File: src/rtl/group_arbiter_level_1.sv
// Level-1 round-robin arbiter: grants one level-0 pixel group at a time, holds the
// enable until the group releases or the watchdog expires, then rotates priority.
module group_arbiter_level_1 #(
  parameter int Lvl_ROWS = 4,
  parameter int Lvl_COLS = 4,
  parameter int ADD_W    = 2,
  parameter int TIMEOUT  = 64,
  parameter int CNT_W    = 16
) (
  input  logic                               clk_i,
  input  logic                               reset_i,
  input  logic [Lvl_ROWS-1:0][Lvl_COLS-1:0]  req_i,
  input  logic                               grp_release_i,
  output logic [Lvl_ROWS-1:0][Lvl_COLS-1:0]  enable_o,
  output logic [ADD_W-1:0]                   x_add_o,
  output logic [ADD_W-1:0]                   y_add_o,
  output logic                               active_o,
  output logic                               timeout_o,
  output logic [CNT_W-1:0]                   grant_cnt_o
);

  localparam int N     = Lvl_ROWS * Lvl_COLS;
  localparam int IDX_W = (N > 1) ? $clog2(N) : 1;
  localparam int WD_W  = $clog2(TIMEOUT);
  localparam logic [N-1:0] ONE = N'(1);

  typedef enum logic {IDLE, GRANT} state_t;

  state_t            state_q, state_d;
  logic [N-1:0]      req_flat;
  logic [IDX_W-1:0]  ptr_q, sel_q, pick, cand, sel_inc;
  logic [WD_W-1:0]   wd_q;
  logic              any_req, wd_exp, grant_start, grant_end;

  assign req_flat = req_i;

  // First requester at or after ptr, wrapping at N (N need not be a power of two).
  always_comb begin
    pick    = '0;
    any_req = 1'b0;
    cand    = ptr_q;
    for (int k = 0; k < N; k++) begin
      if (!any_req && req_flat[cand]) begin
        pick    = cand;
        any_req = 1'b1;
      end
      cand = (cand == IDX_W'(N-1)) ? '0 : cand + 1'b1;
    end
  end

  assign sel_inc     = (sel_q == IDX_W'(N-1)) ? '0 : sel_q + 1'b1;
  assign wd_exp      = (wd_q == WD_W'(TIMEOUT-1));
  assign grant_start = (state_q == IDLE) && any_req;
  assign grant_end   = (state_q == GRANT) && (grp_release_i || wd_exp);

  always_ff @(posedge clk_i) begin
    if (reset_i) state_q <= IDLE;
    else         state_q <= state_d;
  end

  always_comb begin
    state_d = state_q;
    case (state_q)
      IDLE:    if (any_req)       state_d = GRANT;
      GRANT:   if (grant_end)     state_d = IDLE;
      default:                    state_d = IDLE;
    endcase
  end

  // Registered outputs and datapath; no input reaches an output combinationally.
  always_ff @(posedge clk_i) begin
    if (reset_i) begin
      enable_o    <= '0;
      x_add_o     <= '0;
      y_add_o     <= '0;
      active_o    <= 1'b0;
      timeout_o   <= 1'b0;
      grant_cnt_o <= '0;
      ptr_q       <= '0;
      sel_q       <= '0;
      wd_q        <= '0;
    end else begin
      timeout_o <= 1'b0;
      if (grant_start) begin
        sel_q       <= pick;
        enable_o    <= ONE << pick;
        x_add_o     <= ADD_W'(pick / IDX_W'(Lvl_COLS));
        y_add_o     <= ADD_W'(pick % IDX_W'(Lvl_COLS));
        active_o    <= 1'b1;
        wd_q        <= '0;
        grant_cnt_o <= grant_cnt_o + 1'b1;
      end else if (grant_end) begin
        enable_o  <= '0;
        x_add_o   <= '0;
        y_add_o   <= '0;
        active_o  <= 1'b0;
        ptr_q     <= sel_inc;
        // A release coinciding with expiry is a normal release.
        timeout_o <= !grp_release_i;
      end else if (state_q == GRANT) begin
        wd_q <= wd_q + 1'b1;
      end
    end
  end

endmodule
File: config.mk
export PLATFORM = asap7
export DESIGN_NAME = group_arbiter_level_1
export DESIGN_NICKNAME = d
export VERILOG_FILES = /design/src/rtl/group_arbiter_level_1.sv
export SDC_FILE = /design/constraint.sdc
export NUM_CORES = 1
export LEC_CHECK = 0
export ABC_AREA = 0
export BUFFER_PORTS_ARGS = -buffer_cell BUFx2_ASAP7_75t_R
export CORE_UTILIZATION = 60
export CORNER = WC
export DETAILED_ROUTE_END_ITERATION = 7
export GPL_TIMING_DRIVEN = 0
export PLACE_DENSITY = 0.88
export SETUP_SLACK_MARGIN = 40.0
export SYNTH_ARGS = -nofsm -noshare
export SYNTH_HDL_FRONTEND = slang
export SYNTH_SLANG_ARGS = --single-unit
File: constraint.sdc
# times in ps, capacitances in fF
create_clock -name clk_i -period 930 [get_ports clk_i]
set_input_delay 46.5 -clock clk_i [delete_from_list [all_inputs] [get_ports clk_i]]
set_output_delay 46.5 -clock clk_i [all_outputs]
set_load 5 [all_outputs]
==> run summary, run 1 <==
Pwr/cell area: 2230 mW/mm2
Syn nets: 620
Post-synth top area share: 21.9%
Nets@finish: 684
Hold Vio Cnt, Final: 0
Area leader, netlist: DFFHQNx1
Share of cells above drive strength 1: 39.6%
Critical path class: register to register
Tcrit/Tclk final: 94.0%
VDD IR max: 1.08 mV
Worst Setup EP: y_add_o[1]
Cells after Synth: 601
CTS tree: done
H-tree depth: 2
DRC violation count after routing: 0
Critical path endpoint category: register
R2r setup slk: 56 ps
Status: complete, no violations
Max Slew Vio Count: 0
Max_cap viols: 0
Top_reg_cell synth: DFFHQNx1
Vias: 6108
Initial Utilization: 62.0%
Layout area overhead: 10.6%
Die Wd: 12.8 um
Core area: 114 um2
TritonCTS Buffers: 5
Worst Tran Pin Value: 162 ps
Synthesized area per cell: 0.117 um2
Reg-to-Reg Start: ptr_q[3]
Die footprint: 165 um2
Synth top area cells: DFFHQNx1, OA211x2, OR3x1
Setup TNS: 0 ps
CP startpoint: ptr_q[3]
Leak Pwr: 996 nW
Crit path launch type: register
CTS root buf: BUFx4
Clk pin slew, worst setup/hold paths: 49 ps
Critical Path Fanout Max: 10
Rows: 39
Diodes inserted: 0
RSZ-0062 raised after global routing: false
Worst slew margin: 49.3%
Worst path arrival time: 943 ps
DRT antenna net count: 0
I/O Buffers: 55
All-layer global routing usage: 11.6%
Place WS: 75.7 ps
Synth cell types: 45
Vias in the first global route: 5451
GP Congestion: 0.627
Worst-skew pair later-pin latency: 88 ps
Drt total wl: 1640 um
Worst Path Required: 999 ps
Mapped Area: 70.6 um2
Clock sink count: 53
First-pass GRT wire length: 2550 um
Hold/Removal Path Class: input port to register
Setup violators final: 0
Synth warnings: 1
Most common cell in the netlist: INVx1
Layout Skew: 7.37 ps
# IOs: 57
Router iterations before antenna repair: 4
Minimum clock period: 874 ps
FILL cells: 622
Initial DRC count: 152
Crit path setup slack, layout: 55.8 ps
FF+latch count, synth: 53
Seq/Total Area, Yosys: 21.9%
FMAX: 1140 MHz
Vias per std cell: 8.21
CTS Buffer Depth: 2
Synth cell count leaders: INVx1, DFFHQNx1, OR3x1
Wire length per cell: 2.20 um
FF-to-FF path depth: 14
Post-DP HPWL: 1320 um
Congestion Overflow GR: 0
Asr flop ratio synth: 0%
Worst r2r dst: y_add_o[1]
Die Span Y: 12.8 um
Largest net degree at the start of global routing: 19
-- registers in the layout, indices dropped and copies added, names as in the netlist, 2 cells and up --
signal / count
enable_o: 16
grant_cnt_o: 16
ptr_q: 4
sel_q: 4
wd_q: 6
x_add_o: 2
y_add_o: 2
-- area by class of cell --
type | count | area, um2 | area share [%]
buffer | 48 | 4.68 | 6.00
clock buffer | 5 | 0.510 | 0.654
clock inverter | 3 | 0.525 | 0.673
inverter | 71 | 3.15 | 4.04
multi-input combinational | 429 | 47.3 | 60.6
sequential | 53 | 15.5 | 19.8
tap | 78 | 2.27 | 2.92
timing repair buffer | 57 | 4.16 | 5.33
-- layout by cell type (no fill, tap or decap), types with 12 or more instances in the layout --
cell / n
AND2x2: 37
AND3x1: 29
AO21x1: 16
AO32x1: 13
BUFx2: 88
DFFHQNx1: 53
INVx1: 70
NAND2x1: 46
NOR2x1: 19
OA211x2: 46
OA21x2: 12
OAI21x1: 15
OR2x2: 12
OR3x1: 51
OR4x1: 20
XNOR2x2: 16
-- routing by layer --
layer	vias to the layer above	track usage (%)	wire length, um
M2	3212	27.2	558
M6	0	0	0
M1	2286	-	-
M3	543	24.0	809
M5	0	2.27	44
M4	67	2.95	224
M7	-	0	0
-- worst min path at each step --
stage                        startpoint     endpoint  slack [ps]  cells after the start
after floorplan           grp_release_i    timeout_o          57                      2
after global placement          wd_q[5]      wd_q[5]          77                      1
after detailed placement    enable_o[0]  enable_o[0]          77                      1
after CTS                 grp_release_i    timeout_o           7                      4
after global routing      grp_release_i    timeout_o           7                      4
final                     grp_release_i    timeout_o           6                      4
-- worst max-delay path, cell delays in order, from the launching register on --
cell and delay (ps):
DFFHQNx1 102, BUFx2 72, BUFx2 71, AND2x2 42, AO21x1 45, NOR2x1 39, OA21x2 44, BUFx2 44
OR5x1 64, BUFx2 47, OR5x1 74, AO33x2 71, NAND2x1 55, AO32x1 57, BUFx2 28
-- kinds of logic after synthesis --
kind of cell | synth area share (%)
compound gates | 27.7
simple gates | 33.7
flops | 21.9
xor+xnor | 5.52
buf+inv | 11.1
-- through the flow --
stage               cell area (um2)  std cells  total power, mW  utilization (%)  hold WS, ps
global placement               76.8        734            0.145             67.6         77.0
global route                   78.0        744            0.179             68.6         7.37
finish                         78.0        744            0.174             68.6         5.95
CTS                            78.0        744            0.173             68.6         6.90
detailed placement             76.8        734            0.147             67.6         77.2
floorplan                      70.6        601            0.134                -         56.7
-- power by group --
part           switching (mW)  total (mW)  internal, mW
Combinational          0.0492      0.0871        0.0371
Clock                  0.0189      0.0284       0.00952
Sequential            0.00186      0.0587        0.0567
Total                  0.0699       0.174         0.103
-- what timing repair did --
action                                 CTS  global route
endpoints found under the hold margin    3             0
setup endpoints to repair                0             0
hold buffers                             2             0
setup buffers                            0             0
gates resized for setup                  0             0
Power figures use the tool's default switching activity.
==> inputs of run 2 (changes only) <==
==> constraint.sdc (replaced) <==
# times in ps, capacitances in fF
create_clock -name clk_i -period 930 [get_ports clk_i]
set_input_delay 139.5 -clock clk_i [delete_from_list [all_inputs] [get_ports clk_i]]
set_output_delay 139.5 -clock clk_i [all_outputs]
set_load 5 [all_outputs]
==> run 2 against run 1 <==
Against the previous run: global-route usage about the same; critical path depth stayed put; clock power about the same; final area down 0.19%; setup slack improved by 2.0 ps; wire length is 0.31% lower; combinational power hardly changed; first-iteration DRC count grew 6.6%.
==> run summary, run 2 (synthesis results as in run 1) <==
Hold/Removal Path Class: input port to register
Power Total: 0.174 mW (-0.20%)
Core area: 114 um2 (unchanged)
Most used cell, CP: BUFx2
Max_cap viols: 0 (unchanged)
Most frequent cells in the layout: BUFx2, INVx1, DFFHQNx1, OR3x1
Nets@finish: 682 (-0.29%)
CP bufs+invs: 5 (unchanged)
CTS root buf: BUFx4
Vias per std cell: 8.25 (+0.55%)
Clk pin slew, worst setup/hold paths: 48 ps (about the same)
All-layer global routing usage: 11.6% (about the same)
Combinational power share: 50.0% (about the same)
CTS tree: done
Layout area overhead: 10.4%
Final std cells w/o fill: 742 (-0.27%)
Worst Path Required: 999 ps (about the same)
Wire length per cell: 2.20 um (about the same)
Diodes inserted: 0 (unchanged)
Layout Skew: 7.80 ps (+0.430 ps)
Crit path launch type: register
Setup TNS: 0 ps (unchanged)
M2 GRT Util: 27.1% (about the same)
Fin util: 68.5% (-0.13 points)
FILL cells: 622 (unchanged)
Crit path cell chain: BUFx2 -> BUFx2 -> AND2x2 -> AO21x1 -> NOR2x1 -> OA21x2 -> BUFx2 -> OR5x1 -> BUFx2 -> OR5x1 -> AO33x2 -> NAND2x1 -> AO32x1 -> BUFx2
Net Sw Frac: 40.0% (-0.066 points)
Global route hottest layer: M2
Tcrit/Tclk final: 93.8% (-0.21 points)
P_sw: 0.0696 mW (-0.36%)
Initial Utilization: 62.0% (unchanged)
Drt total wl: 1630 um (-0.31%)
H-tree depth: 2 (unchanged)
Post-DP Area: 76.8 um2 (unchanged)
# IOs: 57 (unchanged)
GP Congestion: 0.627 (unchanged)
Critical path class: register to register
Hold Vio Cnt, Final: 0 (unchanged)
Share of cells above drive strength 1: 39.5% (-0.18 points)
M4 usage: 2.95% (unchanged)
Final instance area: 77.9 um2 (-0.19%)
DRT antenna net count: 0 (unchanged)
Vias: 6125 (+0.28%)
Die Span Y: 12.8 um (unchanged)
Int Pwr: 0.103 mW (about the same)
Max Slew Vio Count: 0 (unchanged)
Pwr/cell area: 2230 mW/mm2 (about the same)
Worst Tran Pin Value: 160 ps (-2.54 ps)
Initial DRC count: 162 (+6.6%)
Clock sink count: 53 (unchanged)
Status: complete, no violations
FMAX: 1150 MHz (+0.23%)
First-pass GRT wire length: 2550 um (about the same)
RSZ-0062 raised after global routing: false
Setup violators final: 0 (unchanged)
M3 GRT Util: 24.0% (about the same)
VDD IR max: 1.08 mV (about the same)
Most common cell after layout, fill and taps aside: BUFx2
Largest net degree at the start of global routing: 19 (unchanged)
DRC violation count after routing: 0 (unchanged)
Slowest CP cell: DFFHQNx1
CTS Hold Bufs: 0 (-2)
Leak Pwr: 995 nW (-0.19%)
Sequential Power Share: 33.8% (about the same)
Post-Place Cells: 734 (unchanged)
CTS Buffer Depth: 2 (unchanged)
Kind of cell with the highest combined delay on the critical path: simple AND/OR/NAND/NOR gates
Die Wd: 12.8 um (unchanged)
Worst path arrival time: 941 ps (-2 ps)
Minimum clock period: 872 ps (-1.98 ps)
Postcts setup bufs: 0 (unchanged)
Critical path endpoint category: register
Post_cts resized: 0 (unchanged)
Max incr delay on CP: 101 ps (about the same)
Rows: 39 (unchanged)
Worst-skew pair later-pin latency: 88 ps (about the same)
I/O Buffers: 55 (unchanged)
Critical Path Fanout Max: 10 (unchanged)
Part of the power in the clock network: 16.3% (about the same)
Congestion Overflow GR: 0 (unchanged)
Die footprint: 165 um2 (unchanged)
Router iterations before antenna repair: 4 (unchanged)
Worst slew margin: 50.1% (+0.79 points)
TritonCTS Buffers: 5 (unchanged)
Vias in the first global route: 5445 (-0.11%)
Post-DP HPWL: 1320 um (unchanged)
Biggest regs: enable_o x16, grant_cnt_o x16, wd_q x6
## run 2: changes by cell type in the layout (fill, tap and decap cells not counted), sizes merged
cell / previous run / this run
BUF: 110 / 108
## run 2: power groups by stage
stage	registers [mW]	clock network (mW)	logic, mW
final	0.0587	0.0283	0.0869
after global routing	0.0589	0.0300	0.0897
after CTS	0.0587	0.0284	0.0857
after detailed placement	0.0611	0	0.0855
after global placement	0.0610	0	0.0843
after floorplan	0.0608	0	0.0729
## run 2: cell type report
class / count / area [um2] / area share, %
buffer: 48 / 4.68 / 6.01
clock buffer: 5 / 0.510 / 0.655
clock inverter: 3 / 0.525 / 0.674
inverter: 71 / 3.15 / 4.04
multi-input combinational: 429 / 47.3 / 60.7
sequential: 53 / 15.5 / 19.8
tap: 78 / 2.27 / 2.92
timing repair buffer: 55 / 4.01 / 5.15
## run 2: worst paths after layout
kind / endpoint / depth (start not counted) / from / slack, ps
worst max register to register: y_add_o[1] / 14 / ptr_q[3] / 58
worst min register to register: wd_q[5] / 1 / wd_q[5] / 77
worst max-delay path: y_add_o[1] / 14 / ptr_q[3] / 58
worst min-delay path: timeout_o / 3 / grp_release_i / 76
## run 2: worst reg2reg max path, stage by stage, from the launching register on
cell,delay (ps)
DFFHQNx1,101
BUFx2,72
BUFx2,71
AND2x2,42
AO21x1,45
NOR2x1,40
OA21x2,44
BUFx2,44
OR5x1,65
BUFx2,47
OR5x1,75
AO33x2,71
NAND2x1,56
AO32x1,57
BUFx2,27
## run 2: per-stage QoR
stage	hold slack, ps	setup slack [ps]
global route	76.4	42.0
floorplan	74.5	137
finish	76.4	57.8
detailed placement	77.2	75.7
CTS	77.2	72.0
global placement	77.0	79.1
## run 2: routing by layer
metal,up-vias,wire (um)
M2,3220,528
M4,66,252
M1,2282,-
M7,-,0
M5,0,47
M3,557,802
M6,0,0
